--- config.mk ---
export PLATFORM = asap7
export DESIGN_NAME = bcd_stopwatch
export DESIGN_NICKNAME = d
export VERILOG_FILES = /design/src/rtl/sw_pkg.sv /design/src/rtl/bcd_digit.sv /design/src/rtl/bcd_stopwatch.sv
export SDC_FILE = /design/constraint.sdc
export NUM_CORES = 1
export LEC_CHECK = 0
export BUFFER_PORTS_ARGS = -buffer_cell BUFx4_ASAP7_75t_R
export CAP_MARGIN = 0
export CORE_ASPECT_RATIO = 0.8
export CORE_MARGIN = 2.5
export CORE_UTILIZATION = 30
export CORNER = BC
export DETAILED_ROUTE_END_ITERATION = 16
export PLACE_DENSITY_LB_ADDON = 0.3
export SLEW_MARGIN = 20
export SYNTH_ARGS = -nofsm -noshare
export SYNTH_HDL_FRONTEND = slang
export SYNTH_HIERARCHICAL = 1
export SYNTH_MINIMUM_KEEP_SIZE = 0
export SYNTH_SLANG_ARGS = --single-unit
--- constraint.sdc ---
# times in ps, capacitances in fF
create_clock -name CLK -period 630 [get_ports CLK]
set_input_delay 126 -clock CLK [delete_from_list [all_inputs] [get_ports CLK]]
set_output_delay 126 -clock CLK [all_outputs]
set_load 1 [all_outputs]
--- src/rtl/sw_pkg.sv ---
// Shared definitions for the BCD stopwatch: state encoding, digit geometry,
// the default prescaler ratio and a small BCD helper.
package sw_pkg;

  localparam int unsigned DIGIT_W          = 4;
  localparam int unsigned NUM_DIGITS       = 4;
  // 40 MHz system clock divided down to a 100 Hz (0.01 s) tick.
  localparam int unsigned TICK_DIV_DEFAULT = 400000;

  localparam logic [DIGIT_W-1:0] BCD_MAX = 4'd9;

  typedef enum logic [1:0] {
    IDLE = 2'd0,
    RUN  = 2'd1,
    STOP = 2'd2
  } sw_state_e;

  // True when a digit is about to roll over on its next increment.
  function automatic logic is_bcd_max(input logic [DIGIT_W-1:0] q);
    return q == BCD_MAX;
  endfunction

endpackage

--- src/rtl/bcd_digit.sv ---
// One decade of the stopwatch cascade: a 0..9 counter.
// Ports:
//   clk     - system clock, rising edge
//   rst_n   - asynchronous active-low reset, q returns to 0
//   en      - increment request (tick or carry from the lower digit)
//   clr     - synchronous clear, takes priority over en
//   q       - registered BCD value, always 0..9
//   carry_c - combinational carry to the next digit, en & (q == 9)
module bcd_digit
  import sw_pkg::*;
(
  input  logic               clk,
  input  logic               rst_n,
  input  logic               en,
  input  logic               clr,
  output logic [DIGIT_W-1:0] q,
  output logic               carry_c
);

  // Carry is combinational so the whole chain settles within one cycle
  // and every digit updates on the same edge.
  assign carry_c = en & is_bcd_max(q);

  // Decade counter with wrap 9 -> 0.
  always_ff @(posedge clk or negedge rst_n) begin
    if (!rst_n) begin
      q <= '0;
    end else if (clr) begin
      q <= '0;
    end else if (en) begin
      q <= is_bcd_max(q) ? '0 : q + DIGIT_W'(1);
    end
  end

endmodule

--- src/rtl/bcd_stopwatch.sv ---
// Four-digit BCD stopwatch, 00.00 .. 99.99 s in 0.01 s steps, feeding the
// segment7 display driver directly.
// Ports:
//   CLK      - system clock (40 MHz), rising edge
//   IN_CLR   - asynchronous active-low reset
//   BTN_SS   - start/stop button, asynchronous level, active-high
//   BTN_CLR  - clear button, asynchronous level, active-high
//   D1..D4   - registered BCD digits, D1 = 0.01 s ... D4 = 10 s
//   RUNNING  - registered, high while counting
//   OVF      - registered sticky flag, set on the 99.99 -> 00.00 wrap
module bcd_stopwatch
  import sw_pkg::*;
#(
  parameter int unsigned TICK_DIV = TICK_DIV_DEFAULT
) (
  input  logic               CLK,
  input  logic               IN_CLR,
  input  logic               BTN_SS,
  input  logic               BTN_CLR,
  output logic [DIGIT_W-1:0] D1,
  output logic [DIGIT_W-1:0] D2,
  output logic [DIGIT_W-1:0] D3,
  output logic [DIGIT_W-1:0] D4,
  output logic               RUNNING,
  output logic               OVF
);

  localparam int unsigned       PRE_W    = $clog2(TICK_DIV);
  localparam logic [PRE_W-1:0]  PRE_LAST = PRE_W'(TICK_DIV - 1);

  sw_state_e state;

  // ---------------------------------------------------------------------
  // Button conditioning: two-flop synchronizer plus rising-edge detector.
  // A press reaches the FSM on the third rising edge after it goes high;
  // holding the button yields a single pulse.
  // ---------------------------------------------------------------------
  logic [1:0] ss_sync;
  logic       ss_prev;
  logic       ss_pulse_c;

  always_ff @(posedge CLK or negedge IN_CLR) begin
    if (!IN_CLR) begin
      ss_sync <= '0;
      ss_prev <= 1'b0;
    end else begin
      ss_sync <= {ss_sync[0], BTN_SS};
      ss_prev <= ss_sync[1];
    end
  end

  assign ss_pulse_c = ss_sync[1] & ~ss_prev;

  logic [1:0] clr_sync;
  logic       clr_prev;
  logic       clr_pulse_c;

  always_ff @(posedge CLK or negedge IN_CLR) begin
    if (!IN_CLR) begin
      clr_sync <= '0;
      clr_prev <= 1'b0;
    end else begin
      clr_sync <= {clr_sync[0], BTN_CLR};
      clr_prev <= clr_sync[1];
    end
  end

  assign clr_pulse_c = clr_sync[1] & ~clr_prev;

  // ---------------------------------------------------------------------
  // Control FSM. In STOP a simultaneous clear beats start/stop; in IDLE
  // start wins; in RUN clear is simply ignored.
  // ---------------------------------------------------------------------
  always_ff @(posedge CLK or negedge IN_CLR) begin
    if (!IN_CLR) begin
      state   <= IDLE;
      RUNNING <= 1'b0;
    end else begin
      case (state)
        IDLE: begin
          if (ss_pulse_c) begin
            state   <= RUN;
            RUNNING <= 1'b1;
          end
        end
        RUN: begin
          if (ss_pulse_c) begin
            state   <= STOP;
            RUNNING <= 1'b0;
          end
        end
        STOP: begin
          if (clr_pulse_c) begin
            state   <= IDLE;
            RUNNING <= 1'b0;
          end else if (ss_pulse_c) begin
            state   <= RUN;
            RUNNING <= 1'b1;
          end
        end
        default: begin
          state   <= IDLE;
          RUNNING <= 1'b0;
        end
      endcase
    end
  end

  // ---------------------------------------------------------------------
  // Prescaler: runs only while in RUN and is zeroed whenever RUN is left,
  // so each entry to RUN starts a fresh 0.01 s interval.
  // ---------------------------------------------------------------------
  logic [PRE_W-1:0] presc;
  logic             tick_c;

  assign tick_c = (state == RUN) && (presc == PRE_LAST);

  always_ff @(posedge CLK or negedge IN_CLR) begin
    if (!IN_CLR) begin
      presc <= '0;
    end else if ((state == RUN) && !ss_pulse_c) begin
      presc <= tick_c ? '0 : presc + PRE_W'(1);
    end else begin
      presc <= '0;
    end
  end

  // ---------------------------------------------------------------------
  // Digit cascade. Carries ripple combinationally, so a full rollover
  // such as 09.99 -> 10.00 lands on a single edge.
  // ---------------------------------------------------------------------
  logic [NUM_DIGITS:0] carry_chain;
  logic [DIGIT_W-1:0]  digit_q [NUM_DIGITS];
  logic                clr_digits_c;

  assign carry_chain[0] = tick_c;
  // Clear only takes effect while stopped; the prescaler is idle then, so
  // clear and increment never collide.
  assign clr_digits_c   = (state == STOP) && clr_pulse_c;

  for (genvar i = 0; i < NUM_DIGITS; i++) begin : g_digit
    bcd_digit u_digit (
      .clk     (CLK),
      .rst_n   (IN_CLR),
      .en      (carry_chain[i]),
      .clr     (clr_digits_c),
      .q       (digit_q[i]),
      .carry_c (carry_chain[i+1])
    );
  end

  assign D1 = digit_q[0];
  assign D2 = digit_q[1];
  assign D3 = digit_q[2];
  assign D4 = digit_q[3];

  // ---------------------------------------------------------------------
  // Overflow flag: set by the carry out of the top digit, cleared by an
  // accepted clear (STOP, or IDLE when start is not pressed with it).
  // ---------------------------------------------------------------------
  logic ovf_clr_c;

  assign ovf_clr_c = clr_pulse_c &&
                     ((state == STOP) || ((state == IDLE) && !ss_pulse_c));

  always_ff @(posedge CLK or negedge IN_CLR) begin
    if (!IN_CLR) begin
      OVF <= 1'b0;
    end else if (ovf_clr_c) begin
      OVF <= 1'b0;
    end else if (carry_chain[NUM_DIGITS]) begin
      OVF <= 1'b1;
    end
  end

endmodule

--- asap7_excerpts/config.mk ---
# Some lines of asap7/config.mk
# A value set with ?= is a default, which the design's own settings replace.
export DONT_USE_CELLS          = *x1p*_ASAP7* *xp*_ASAP7*
export DONT_USE_CELLS          += SDF* ICG*
export PLACE_DENSITY ?= 0.60
export MIN_ROUTING_LAYER       ?= M2
export MIN_CLK_ROUTING_LAYER   ?= M4
export MAX_ROUTING_LAYER       ?= M7
--- asap7_excerpts/tech.lef ---
# Some lines of asap7/lef/asap7_tech_1x_201209.lef
LAYER M1
  TYPE ROUTING ;
  DIRECTION VERTICAL ;
  PITCH 0.036 ;
  WIDTH 0.018 ;
END M1
LAYER M2
  TYPE ROUTING ;
  DIRECTION HORIZONTAL ;
  WIDTH 0.018 ;
  PITCH 0.045 0.036 ;
END M2
LAYER M3
  TYPE ROUTING ;
  DIRECTION VERTICAL ;
  PITCH 0.036 ;
  WIDTH 0.018 ;
END M3
LAYER M4
  TYPE ROUTING ;
  DIRECTION HORIZONTAL ;
  PITCH 0.048 ;
  WIDTH 0.024 ;
END M4
LAYER M5
  TYPE ROUTING ;
  DIRECTION VERTICAL ;
  PITCH 0.048 ;
  WIDTH 0.024 ;
END M5
LAYER M6
  TYPE ROUTING ;
  DIRECTION HORIZONTAL ;
  PITCH 0.064 ;
  WIDTH 0.032 ;
END M6
LAYER M7
  TYPE ROUTING ;
  DIRECTION VERTICAL ;
  PITCH 0.064 ;
  WIDTH 0.032 ;
  TYPE ROUTING ;
  DIRECTION VERTICAL ;
END M7
# Some lines of asap7/lef/asap7sc7p5t_28_R_1x_220121a.lef
SITE asap7sc7p5t
  CLASS CORE ;
  SIZE 0.054 BY 0.270 ;
END asap7sc7p5t
--- asap7_excerpts/setRC.tcl ---
# Some lines of asap7/setRC.tcl
# Resistance in kohm and capacitance in fF, per um of wire. Final timing uses extracted values instead.
set_layer_rc -layer M2 -resistance 4.62311E-02 -capacitance 1.84542E-01
set_layer_rc -layer M3 -resistance 3.63251E-02 -capacitance 1.53955E-01
set_layer_rc -layer M4 -resistance 2.03083E-02 -capacitance 1.89434E-01
set_layer_rc -layer M5 -resistance 1.93005E-02 -capacitance 1.71593E-01
set_layer_rc -layer M6 -resistance 1.18619E-02 -capacitance 1.76146E-01
set_layer_rc -layer M7 -resistance 1.25311E-02 -capacitance 1.47030E-01
set_wire_rc -signal -resistance 3.23151E-02 -capacitance 1.73323E-01
set_wire_rc -clock -resistance 5.13971E-02 -capacitance 1.44549E-01
--- asap7_excerpts/cells.lib ---
/* Parts of the Liberty data used for synthesis and timing (excerpt, values as in the source). It
   holds, for a selection of cell families, the type with the most instances after synthesis. Some
   cells of the worst setup path after synthesis are included. Delay tables are given for some arcs
   of that path, cut to the rows and columns near its slews and loads. All files have the units and
   conditions of the first. Everything else is left out. */
/* asap7/lib/NLDM/asap7sc7p5t_AO_RVT_FF_nldm_211120.lib.gz */
library (asap7sc7p5t_AO_RVT_FF_nldm_211120) {
  delay_model : table_lookup;
  capacitive_load_unit (1,ff);
  leakage_power_unit : "1pW";
  time_unit : "1ps";
  voltage_unit : "1V";
  input_threshold_pct_fall : 50;
  input_threshold_pct_rise : 50;
  nom_temperature : 0;
  nom_voltage : 0.77;
  output_threshold_pct_fall : 50;
  output_threshold_pct_rise : 50;
  slew_lower_threshold_pct_fall : 10;
  slew_lower_threshold_pct_rise : 10;
  slew_upper_threshold_pct_fall : 90;
  slew_upper_threshold_pct_rise : 90;
  operating_conditions (PVT_0P77V_0C) {
    process : 1;
    temperature : 0;
    voltage : 0.77;
  }
  lu_table_template (delay_template_7x7_x1) {
    variable_1 : input_net_transition;
    variable_2 : total_output_net_capacitance;
  }
  cell (AO21x1_ASAP7_75t_R) {
    area : 0.08748;
    leakage_power () {
      value : 82.0151;
    }
    pin (Y) {
      direction : output;
      function : "(A1 * A2) + (B)";
      max_capacitance : 46.08;
      timing () {
        related_pin : "A2";
        timing_sense : positive_unate;
        timing_type : combinational;
        cell_fall (delay_template_7x7_x1) {
          index_1 ("5, 10, 20, 40");
          index_2 ("0.72, 1.44");
          values ( \
            "13.5205, 15.6911", \
            "14.8948, 17.0571", \
            "17.4909, 19.6835", \
            "21.1703, 23.4258" \
          );
        }
      }
    }
    pin (A1) {
      direction : input;
      capacitance : 0.620008;
      rise_capacitance : 0.620008;
      fall_capacitance : 0.611597;
    }
    pin (A2) {
      direction : input;
      capacitance : 0.634173;
      rise_capacitance : 0.634173;
      fall_capacitance : 0.634001;
    }
    pin (B) {
      direction : input;
      capacitance : 0.634463;
      rise_capacitance : 0.626818;
      fall_capacitance : 0.634463;
    }
  }
}
/* asap7/lib/NLDM/asap7sc7p5t_INVBUF_RVT_FF_nldm_220122.lib.gz */
library (asap7sc7p5t_INVBUF_RVT_FF_nldm_211120) {
  lu_table_template (delay_template_7x7_x1) {
    variable_1 : input_net_transition;
    variable_2 : total_output_net_capacitance;
  }
  cell (INVx1_ASAP7_75t_R) {
    area : 0.04374;
    leakage_power () {
      value : 32.6162;
    }
    pin (Y) {
      direction : output;
      function : "!A";
      max_capacitance : 46.08;
      timing () {
        related_pin : "A";
        timing_sense : negative_unate;
        timing_type : combinational;
        cell_rise (delay_template_7x7_x1) {
          index_1 ("10, 20, 40");
          index_2 ("1.44, 2.88, 5.76");
          values ( \
            "8.77241, 12.5882, 20.1878", \
            "11.5546, 16.0743, 23.6779", \
            "15.3862, 21.4407, 30.6086" \
          );
        }
        cell_fall (delay_template_7x7_x1) {
          index_1 ("10, 20");
          index_2 ("0.72, 1.44");
          values ( \
            "5.91043, 7.93671", \
            "7.4414, 10.1602" \
          );
        }
      }
    }
    pin (A) {
      direction : input;
      capacitance : 0.683716;
      rise_capacitance : 0.683678;
      fall_capacitance : 0.683716;
    }
  }
}
/* asap7/lib/NLDM/asap7sc7p5t_SIMPLE_RVT_FF_nldm_211120.lib.gz */
library (asap7sc7p5t_SIMPLE_RVT_FF_nldm_250407) {
  lu_table_template (delay_template_7x7) {
    variable_1 : input_net_transition;
    variable_2 : total_output_net_capacitance;
  }
  cell (AND4x2_ASAP7_75t_R) {
    area : 0.11664;
    pin (Y) {
      direction : output;
      function : "(A * B * C * D)";
      max_capacitance : 92.16;
      timing () {
        related_pin : "D";
        timing_sense : positive_unate;
        timing_type : combinational;
        cell_rise (delay_template_7x7) {
          index_1 ("5, 10, 20");
          index_2 ("1.44, 2.88, 5.76");
          values ( \
            "26.2911, 29.5639, 34.8911", \
            "26.9154, 30.1883, 35.5136", \
            "27.9629, 31.232, 36.5554" \
          );
        }
      }
    }
    pin (A) {
      direction : input;
      capacitance : 0.656848;
      rise_capacitance : 0.655768;
      fall_capacitance : 0.656848;
    }
    pin (B) {
      direction : input;
      capacitance : 0.613642;
      rise_capacitance : 0.613642;
      fall_capacitance : 0.602716;
    }
    pin (C) {
      direction : input;
      capacitance : 0.611367;
      rise_capacitance : 0.611367;
      fall_capacitance : 0.600087;
    }
    pin (D) {
      direction : input;
      capacitance : 0.629098;
      rise_capacitance : 0.629098;
      fall_capacitance : 0.616871;
    }
  }
  cell (OR2x2_ASAP7_75t_R) {
    area : 0.08748;
    pin (Y) {
      direction : output;
      function : "(A) + (B)";
      max_capacitance : 92.16;
      timing () {
        related_pin : "B";
        timing_sense : positive_unate;
        timing_type : combinational;
        cell_fall (delay_template_7x7) {
          index_1 ("5, 10, 20, 40");
          index_2 ("1.44, 2.88");
          values ( \
            "16.225, 18.6723", \
            "17.7157, 20.1673", \
            "20.7449, 23.1828", \
            "25.3558, 27.8826" \
          );
        }
      }
    }
    pin (A) {
      direction : input;
      capacitance : 0.574119;
      rise_capacitance : 0.561511;
      fall_capacitance : 0.574119;
    }
    pin (B) {
      direction : input;
      capacitance : 0.572042;
      rise_capacitance : 0.572042;
      fall_capacitance : 0.571471;
    }
  }
  cell (OR4x1_ASAP7_75t_R) {
    area : 0.10206;
    pin (Y) {
      direction : output;
      function : "(A) + (B) + (C) + (D)";
      max_capacitance : 46.08;
      timing () {
        related_pin : "D";
        timing_sense : positive_unate;
        timing_type : combinational;
        cell_fall (delay_template_7x7) {
          index_1 ("10, 20");
          index_2 ("0.72, 1.44, 2.88");
          values ( \
            "26.2724, 29.148, 33.85", \
            "27.7786, 30.6621, 35.3639" \
          );
        }
      }
    }
    pin (A) {
      direction : input;
      capacitance : 0.65693;
      rise_capacitance : 0.65693;
      fall_capacitance : 0.65538;
    }
    pin (B) {
      direction : input;
      capacitance : 0.613645;
      rise_capacitance : 0.602144;
      fall_capacitance : 0.613645;
    }
    pin (C) {
      direction : input;
      capacitance : 0.612334;
      rise_capacitance : 0.599666;
      fall_capacitance : 0.612334;
    }
    pin (D) {
      direction : input;
      capacitance : 0.630443;
      rise_capacitance : 0.61667;
      fall_capacitance : 0.630443;
    }
  }
}
/* asap7/lib/NLDM/asap7sc7p5t_SEQ_RVT_FF_nldm_220123.lib */
library (asap7sc7p5t_SEQ_RVT_FF_nldm_220123) {
  lu_table_template (delay_template_7x7) {
    variable_1 : input_net_transition;
    variable_2 : total_output_net_capacitance;
  }
  cell (DFFASRHQNx1_ASAP7_75t_R) {
    area : 0.37908;
    leakage_power () {
      value : 190.671;
    }
    pin (QN) {
      direction : output;
      function : "IQN";
      max_capacitance : 46.08;
      timing () {
        related_pin : "CLK";
        timing_sense : non_unate;
        timing_type : rising_edge;
        cell_fall (delay_template_7x7) {
          index_1 ("5, 10");
          index_2 ("2.88, 5.76, 11.52");
          values ( \
            "46.7566, 56.3899, 71.9257", \
            "48.2945, 57.9249, 73.4601" \
          );
        }
      }
    }
    pin (CLK) {
      direction : input;
      capacitance : 0.503152;
      rise_capacitance : 0.503152;
      fall_capacitance : 0.502958;
    }
    pin (D) {
      direction : input;
      capacitance : 0.623429;
      rise_capacitance : 0.623429;
      fall_capacitance : 0.620511;
    }
    pin (RESETN) {
      direction : input;
      capacitance : 0.802909;
      rise_capacitance : 0.802909;
      fall_capacitance : 0.800303;
    }
    pin (SETN) {
      direction : input;
      capacitance : 1.16446;
      rise_capacitance : 1.16211;
      fall_capacitance : 1.16446;
    }
    ff (IQN,IQNN) {
      clear : "!SETN";
      clocked_on : "CLK";
      next_state : "!D";
      preset : "!RESETN";
    }
  }
}
## After elaboration in Yosys (flattened, before gate mapping)

Cells that the tools add are included.

- Add/subtract/negate cells: 5
- Eq/ne operators: 8
- Muxes and demuxes: 24
- Bitwise logic cells: 8
- Reduce and logical (&&, ||, !) cells: 13

Operator list:

| cell | count |
|---|---|
| $mux W4 | 12 |
| $mux W19 | 2 |
| $add A19 B1 Y19 const B | 1 |
| $eq A19 B19 Y1 const B | 1 |
| $add A4 B1 Y4 const B | 4 |
| $eq A4 B4 Y1 const B | 4 |
| $reduce_bool A2 Y1 | 5 |
| $and A1 B1 Y1 | 6 |
| $mux W2 | 3 |
| $pmux W2 S3 | 1 |
| $logic_and A1 B1 Y1 | 5 |
| $mux W1 | 5 |
| $pmux W1 S3 | 1 |
| $eq A2 B1 Y1 const B | 1 |
| $eq A2 B2 Y1 const B | 1 |
| $logic_not A2 Y1 | 1 |
| $ne A2 B2 Y1 const B | 1 |
| $not A1 Y1 | 2 |
| $logic_not A1 Y1 | 1 |
| $logic_or A1 B1 Y1 | 1 |

- Register bits: 45
- Output and inout bits: 18

## Longest topological paths before layout

- Depth after elaboration: 8
- Depth in mapped cells: 15
- Gate-level depth less buffers: 14

## Modules after synthesis

Netlist, hierarchy kept.

By module, submodules not included:

| module | times used | cells an instance | area an instance (um^2) |
|---|---|---|---|
| bcd_stopwatch | 1 | 131 | 20.937 |
| bcd_digit | 4 | 28 | 3.703 |

## Worst setup path before layout

OpenSTA, ideal clock, no wires.

- Path type: flip-flop to flip-flop
- Start point: register presc[0]
- End point: register g_digit[3].u_digit.q[3]
- Library setup time: 15.5 ps
- Arrival: 376.7 ps
- Required time: 614.5 ps
- Slack: 237.8 ps
- Cell stages (with the launch flop): 15
- Buffers on the path: 0
- Cell sequence: DFFASRHQNx1 > OR5x1 > OR2x2 > OR5x1 > INVx1 > AND2x4 > AND4x2 > AND2x4 > AND4x2 > AND2x4 > AND4x2 > INVx1 > OR4x1 > AO21x1 > AOI21x1

- Word-level cells in the longest chain between the ends: 6

RTL lines:

| what | RTL line | text |
|---|---|---|
| start, declared | bcd_stopwatch.sv:113 | `logic [PRE_W-1:0] presc;` |
| start signal, assigned | bcd_stopwatch.sv:122 | `presc <= tick_c ? '0 : presc + PRE_W'(1);` |
| $eq A19 B19 Y1 | bcd_stopwatch.sv:116 | `assign tick_c = (state == RUN) && (presc == PRE_LAST);` |
| $logic_and A1 B1 Y1 | bcd_stopwatch.sv:116 |  |
| net carry_chain[0] | bcd_stopwatch.sv:132 | `logic [NUM_DIGITS:0] carry_chain;` |
| $and A1 B1 Y1 | bcd_digit.sv:22 | `assign carry_c = en & is_bcd_max(q);` |
| net carry_chain[1] | bcd_stopwatch.sv:132 |  |
| $and A1 B1 Y1 | bcd_digit.sv:22 |  |
| net carry_chain[2] | bcd_stopwatch.sv:132 |  |
| $and A1 B1 Y1 | bcd_digit.sv:22 |  |
| net carry_chain[3] | bcd_stopwatch.sv:132 |  |
| $reduce_bool A2 Y1 (no line) | - |  |
| end signal, assigned | bcd_digit.sv:31 | `q <= is_bcd_max(q) ? '0 : q + DIGIT_W'(1);` |
| end, declared | bcd_digit.sv:16 | `output logic [DIGIT_W-1:0] q,` |

The timed path passes the listed nets, and every way through them passes these cells.
A chain may end at the register's enable or synchronous reset.

## Worst setup path in the final report

Ends and elaborated chain as after synthesis.

## Cells and area after synthesis, for the excerpt's cell types

Cells by type:

| library cell | count | area of all instances (um^2) |
|---|---|---|
| DFFASRHQNx1 | 45 | 17.059 |
| INVx1 | 27 | 1.181 |
| AO21x1 | 14 | 1.225 |
| OR4x1 | 12 | 1.225 |
| AND4x2 | 9 | 1.050 |
| OR2x2 | 2 | 0.175 |
| other types (30) | 134 | 13.836 |
| all cells | 243 | 35.750 |

## Cell delays on the worst setup path before layout

OpenSTA, ideal clock, no wires.

- Path type: flip-flop to flip-flop
- Clock arrival at the launching flip-flop: 0.0 ps

Arc by arc:

| library cell | pins | edge in and out | input slew (ps) | fanout | output load (fF) | cell delay (ps) |
|---|---|---|---|---|---|---|
| DFFASRHQNx1 | CLK -> QN | rise -> fall | 0.0 | 5 | 3.92 | 48.7 |
| OR5x1 | E -> Y | fall -> fall | 31.7 | 3 | 2.31 | 41.5 |
| OR2x2 | B -> Y | fall -> fall | 19.8 | 3 | 2.26 | 22.1 |
| OR5x1 | B -> Y | fall -> fall | 10.3 | 7 | 4.62 | 42.1 |
| INVx1 | A -> Y | fall -> rise | 30.9 | 3 | 2.78 | 18.6 |
| AND2x4 | B -> Y | rise -> rise | 23.6 | 5 | 3.60 | 19.3 |
| AND4x2 | D -> Y | rise -> rise | 9.7 | 3 | 2.78 | 29.9 |
| AND2x4 | B -> Y | rise -> rise | 16.5 | 5 | 3.60 | 17.8 |
| AND4x2 | D -> Y | rise -> rise | 9.5 | 3 | 2.78 | 29.9 |
| AND2x4 | B -> Y | rise -> rise | 16.5 | 5 | 3.60 | 17.8 |
| AND4x2 | D -> Y | rise -> rise | 9.5 | 3 | 2.78 | 29.9 |
| INVx1 | A -> Y | rise -> fall | 16.5 | 2 | 1.26 | 8.8 |
| OR4x1 | D -> Y | fall -> fall | 10.4 | 1 | 0.63 | 26.0 |
| AO21x1 | A2 -> Y | fall -> fall | 10.0 | 1 | 1.09 | 16.0 |
| AOI21x1 | A2 -> Y | fall -> rise | 9.0 | 1 | 0.62 | 8.3 |

- Arrival: 376.7 ps
- Required time: 614.5 ps
- Slack: 237.8 ps

==> flow_metrics.env <==
export IMPL_worst_clock_skew_ps=2.910
export IMPL_iteration_count_of_the_initial_detailed_routing_pass=2
export IMPL_htreeDepth=2
export IMPL_rsz0062_at_grt="false"
export IMPL_syn_avg_cell_area_sq_um=0.1471
export IMPL_timing_worst_slew_pin_value_ps=92.90
export IMPL_critical_path_reg2reg_startpoint="presc[0]"
export IMPL_top_level_ports=22
export IMPL_avgViaCountPerCell=6.003
export IMPL_std_cell_rows=35
export IMPL_worst_hold_path_type="register to register"
export IMPL_post_cts_clock_slew_at_the_launch_and_capture_registers_of_the_worst_setup_and_hold_paths_ps=20
export IMPL_floorplan_die_area_sq_um=254.0
export IMPL_vias=2233
export IMPL_cp_max_fo=7
export IMPL_irDropWorstVdd_uv=1494
export IMPL_root_buffer="BUFx4_ASAP7_75t_R"
export IMPL_synth_largest_area_cell="DFFASRHQNx1_ASAP7_75t_R"
export IMPL_worst_endpoint_required_ps=662
export IMPL_synthDominantCellAreaShare_pct=47.72
export IMPL_yosys_top_cells_area="DFFASRHQNx1_ASAP7_75t_R 48%, AO21x1_ASAP7_75t_R 3.4%, NAND2x1_ASAP7_75t_R 3.4%"
export IMPL_wl_per_cell_microns=1.616
export IMPL_number_of_global_route_vias_before_repair=2020
export IMPL_timing_critical_path_arrival_ps=445
export IMPL_synth_top_flop_cell="DFFASRHQNx1_ASAP7_75t_R"
export IMPL_dominant_combinational_cell_family_by_area_after_synthesis="simple AND/OR/NAND/NOR gates"
export IMPL_cts_tree="built"
export IMPL_post_route_worst_setup_slack_ps=216.7
export IMPL_type_of_destination_of_the_critical_path="register"
export IMPL_fillers=552
export IMPL_power_switching_share_pct=34.43
export IMPL_route_detailed_drc=0
export IMPL_place_worst_setup_slack_ps=219.0
export IMPL_cts_buffers_inserted=5
export IMPL_postRouteAntennaNets=0
export IMPL_drt_first_iter_violations=54
export IMPL_grt_total_usage_pct=2.969
export IMPL_power_switching_mw=0.06502
export IMPL_power_share_combinational_pct=20.7
export IMPL_outcome="finished clean"
export IMPL_synth_warning_count=36
export IMPL_synthMostInstantiatedCell="DFFASRHQNx1_ASAP7_75t_R"
export IMPL_layout_worst_path_cycle_share_pct=65.60
export IMPL_synthSimpleGateAreaFrac_pct=26.43
export IMPL_numClockSinks=45
export IMPL_synth_compound_area_share_pct=12.23
export IMPL_gp_congestion=0.5183
export IMPL_category_of_the_most_critical_setup_path="register to register"
export IMPL_die_height_microns=14.76
export IMPL_synth_commonest_cells="45 x DFFASRHQNx1_ASAP7_75t_R, 27 x INVx1_ASAP7_75t_R, 14 x AO21x1_ASAP7_75t_R, 14 x NAND2x1_ASAP7_75t_R"
export IMPL_fin_nets=305
export IMPL_synthXorXnorAreaFrac_pct=4.038
export IMPL_cap_viol_max_count=0
export IMPL_yosysUniqueCellTypes=36
export IMPL_fp_dieW_microns=17.20
export IMPL_postSynthRegisterBits=45
export IMPL_seqPwrFrac_pct=43.4
export IMPL_post_cts_resized_instances=0
export IMPL_m4_wirelength_from_detailed_routing_microns=27
export IMPL_dr_wl_m3_microns=279
export IMPL_setup_worst_path_start_class="register"
export IMPL_postRouteWirelength_microns=601
export IMPL_antennaDiodeCount=0
export IMPL_port_buffers=21
export IMPL_max_freq_mhz=2420
export IMPL_cts_max_path_buffers=2
export IMPL_m2Wirelength_microns=275
export IMPL_synthesis_area_sq_um=35.75
export IMPL_cell_internal_pwr_mw=0.1238
export IMPL_timing_rr_end="g_digit[3].u_digit/q[3]"
export IMPL_setup_tns_final_ps=0
export IMPL_finalSetupViolCount=0
export IMPL_timing_final_max_slew_violations=0
export IMPL_maxSlewHeadroom_pct=70.97
export IMPL_timing_hold_violations_final=0
export IMPL_holdPathStages=1
export IMPL_critPathCapture="g_digit[3].u_digit/q[3]"
export IMPL_synth_adder_area_share_pct=0
export IMPL_cts_post_setup_buffers_inserted=0
export IMPL_crit_start="presc[0]"
export IMPL_setup_reg_to_reg_worst_slack_ps=217
export IMPL_power_per_cell_area_nw_per_um2=4559
export IMPL_worst_reg2reg_path_depth=14
export IMPL_proportion_of_register_bits_with_asynchronous_set_or_reset_after_synthesis_pct=100.0
export IMPL_ys_seq_area_share_pct=47.72
export IMPL_layout_min_cycle_time_ps=413.3
export IMPL_power_frac_clock_pct=35.9
export IMPL_total_leakage_power_nw=20.38
export IMPL_drive_above_1_share_pct=32.45
export IMPL_grt_ovfl_total=0
export IMPL_grt_pass1_wl_microns=999
export IMPL_postCtsHoldBufs=0
export IMPL_coreArea_sq_um=114.8
export IMPL_synthCells=243
export IMPL_grt_max_degree=46
export IMPL_floorplan_initialDensity_pct=31.14
export IMPL_worstSkewPairLatency_ps=43
export IMPL_hpwl_microns=446.5
export IMPL_flow_area_growth_from_synthesis_pct=15.87
-- power by group through the flow --
stage          Clock [mW]  Sequential, mW  Combinational [mW]
6_report           0.0678          0.0819              0.0392
5_1_grt            0.0727          0.0824              0.0416
4_1_cts            0.0699          0.0819              0.0396
3_5_place_dp            0          0.0841              0.0393
3_3_place_gp            0          0.0839              0.0392
2_1_floorplan           0          0.0820              0.0349
-- how the worst min path moves through the flow --
stage | start | endpoint | slack [ps]
floorplan | clr_sync[0] | clr_sync[1] | 31
global placement | ss_sync[0] | ss_sync[1] | 31
detailed placement | ss_sync[0] | ss_sync[1] | 31
global route | ss_sync[0] | ss_sync[1] | 31
CTS | ss_sync[0] | ss_sync[1] | 30
finish | ss_sync[0] | ss_sync[1] | 30
-- per-layer routing --
| layer | vias up | GRT usage [%] | part of all wire, % |
|---|---|---|---|
| M7 | - | 0 | 0 |
| M6 | 0 | 0 | 0 |
| M5 | 0 | 0.9919 | 3.0 |
| M4 | 21 | 0.9726 | 4.5 |
| M3 | 73 | 5.681 | 46 |
| M2 | 1261 | 6.784 | 46 |
| M1 | 878 | - | - |
-- critical path, cell delays in order, from the launching register on --
cell,delay [ps]
DFFASRHQNx1_ASAP7_75t_R,56
OR5x1_ASAP7_75t_R,43
OR2x2_ASAP7_75t_R,23
OR5x1_ASAP7_75t_R,45
INVx1_ASAP7_75t_R,21
AND2x4_ASAP7_75t_R,20
AND4x2_ASAP7_75t_R,31
AND2x4_ASAP7_75t_R,19
AND4x2_ASAP7_75t_R,30
AND2x4_ASAP7_75t_R,18
AND4x2_ASAP7_75t_R,31
INVx1_ASAP7_75t_R,10
OR4x1_ASAP7_75t_R,27
AO21x1_ASAP7_75t_R,17
AOI21x1_ASAP7_75t_R,9
-- flip-flops by register name, indices dropped and copies added, names as in the netlist --
register / flops
presc: 19
g_digit.u_digit/q: 16
clr_sync: 2
ss_sync: 2
state: 2
OVF: 1
RUNNING: 1
clr_prev: 1
ss_prev: 1
-- cells in the final DEF, fill, tap and decap left out, drive strengths merged, types with 7 or more instances in the layout --
cell type  instances
OAI21              7
NAND2             14
AO21              14
OR4               16
OR3               10
TIEHI             45
DFFASRHQN         45
OA21               8
INV               41
BUF               27
AND2              14
AND3              16
AND4              10
NOR2               8
-- per-stage QoR --
| stage | hold WS [ps] | cells | util (%) | cell area, sq um | power [mW] |
|---|---|---|---|---|---|
| after detailed placement | 31.26 | 364 | 35.30 | 40.53 | 0.1234 |
| after floorplan | 30.83 | 283 | - | 37.50 | 0.1169 |
| after global routing | 30.76 | 372 | 36.08 | 41.42 | 0.1967 |
| final | 29.81 | 372 | 36.08 | 41.42 | 0.1889 |
| after CTS | 29.53 | 372 | 36.08 | 41.42 | 0.1914 |
| after global placement | 31.06 | 364 | 35.30 | 40.53 | 0.1231 |
-- area by class of cell --
class,instances,area (sq um),area share [%]
Tap cell,70,2.041,4.928
Tie cell,45,1.968,4.752
Clock inverter,2,0.1458,0.3520
Multi-Input combinational cell,144,15.27,36.85
Clock buffer,6,0.7436,1.795
Sequential cell,45,17.06,41.18
Inverter,39,2.056,4.963
Timing Repair Buffer,21,2.143,5.174
-- cells by family (layout without fill, tap and decap cells) --
group                  Yosys count  in the layout
AND/OR/NAND/NOR                 95             95
buffers and inverters           49             68
flip-flops                      45             45
AO/OA/AOI/OAI                   40             40
XOR/XNOR                         9              9
other                            5             45
(Power assumes the default switching activity.)
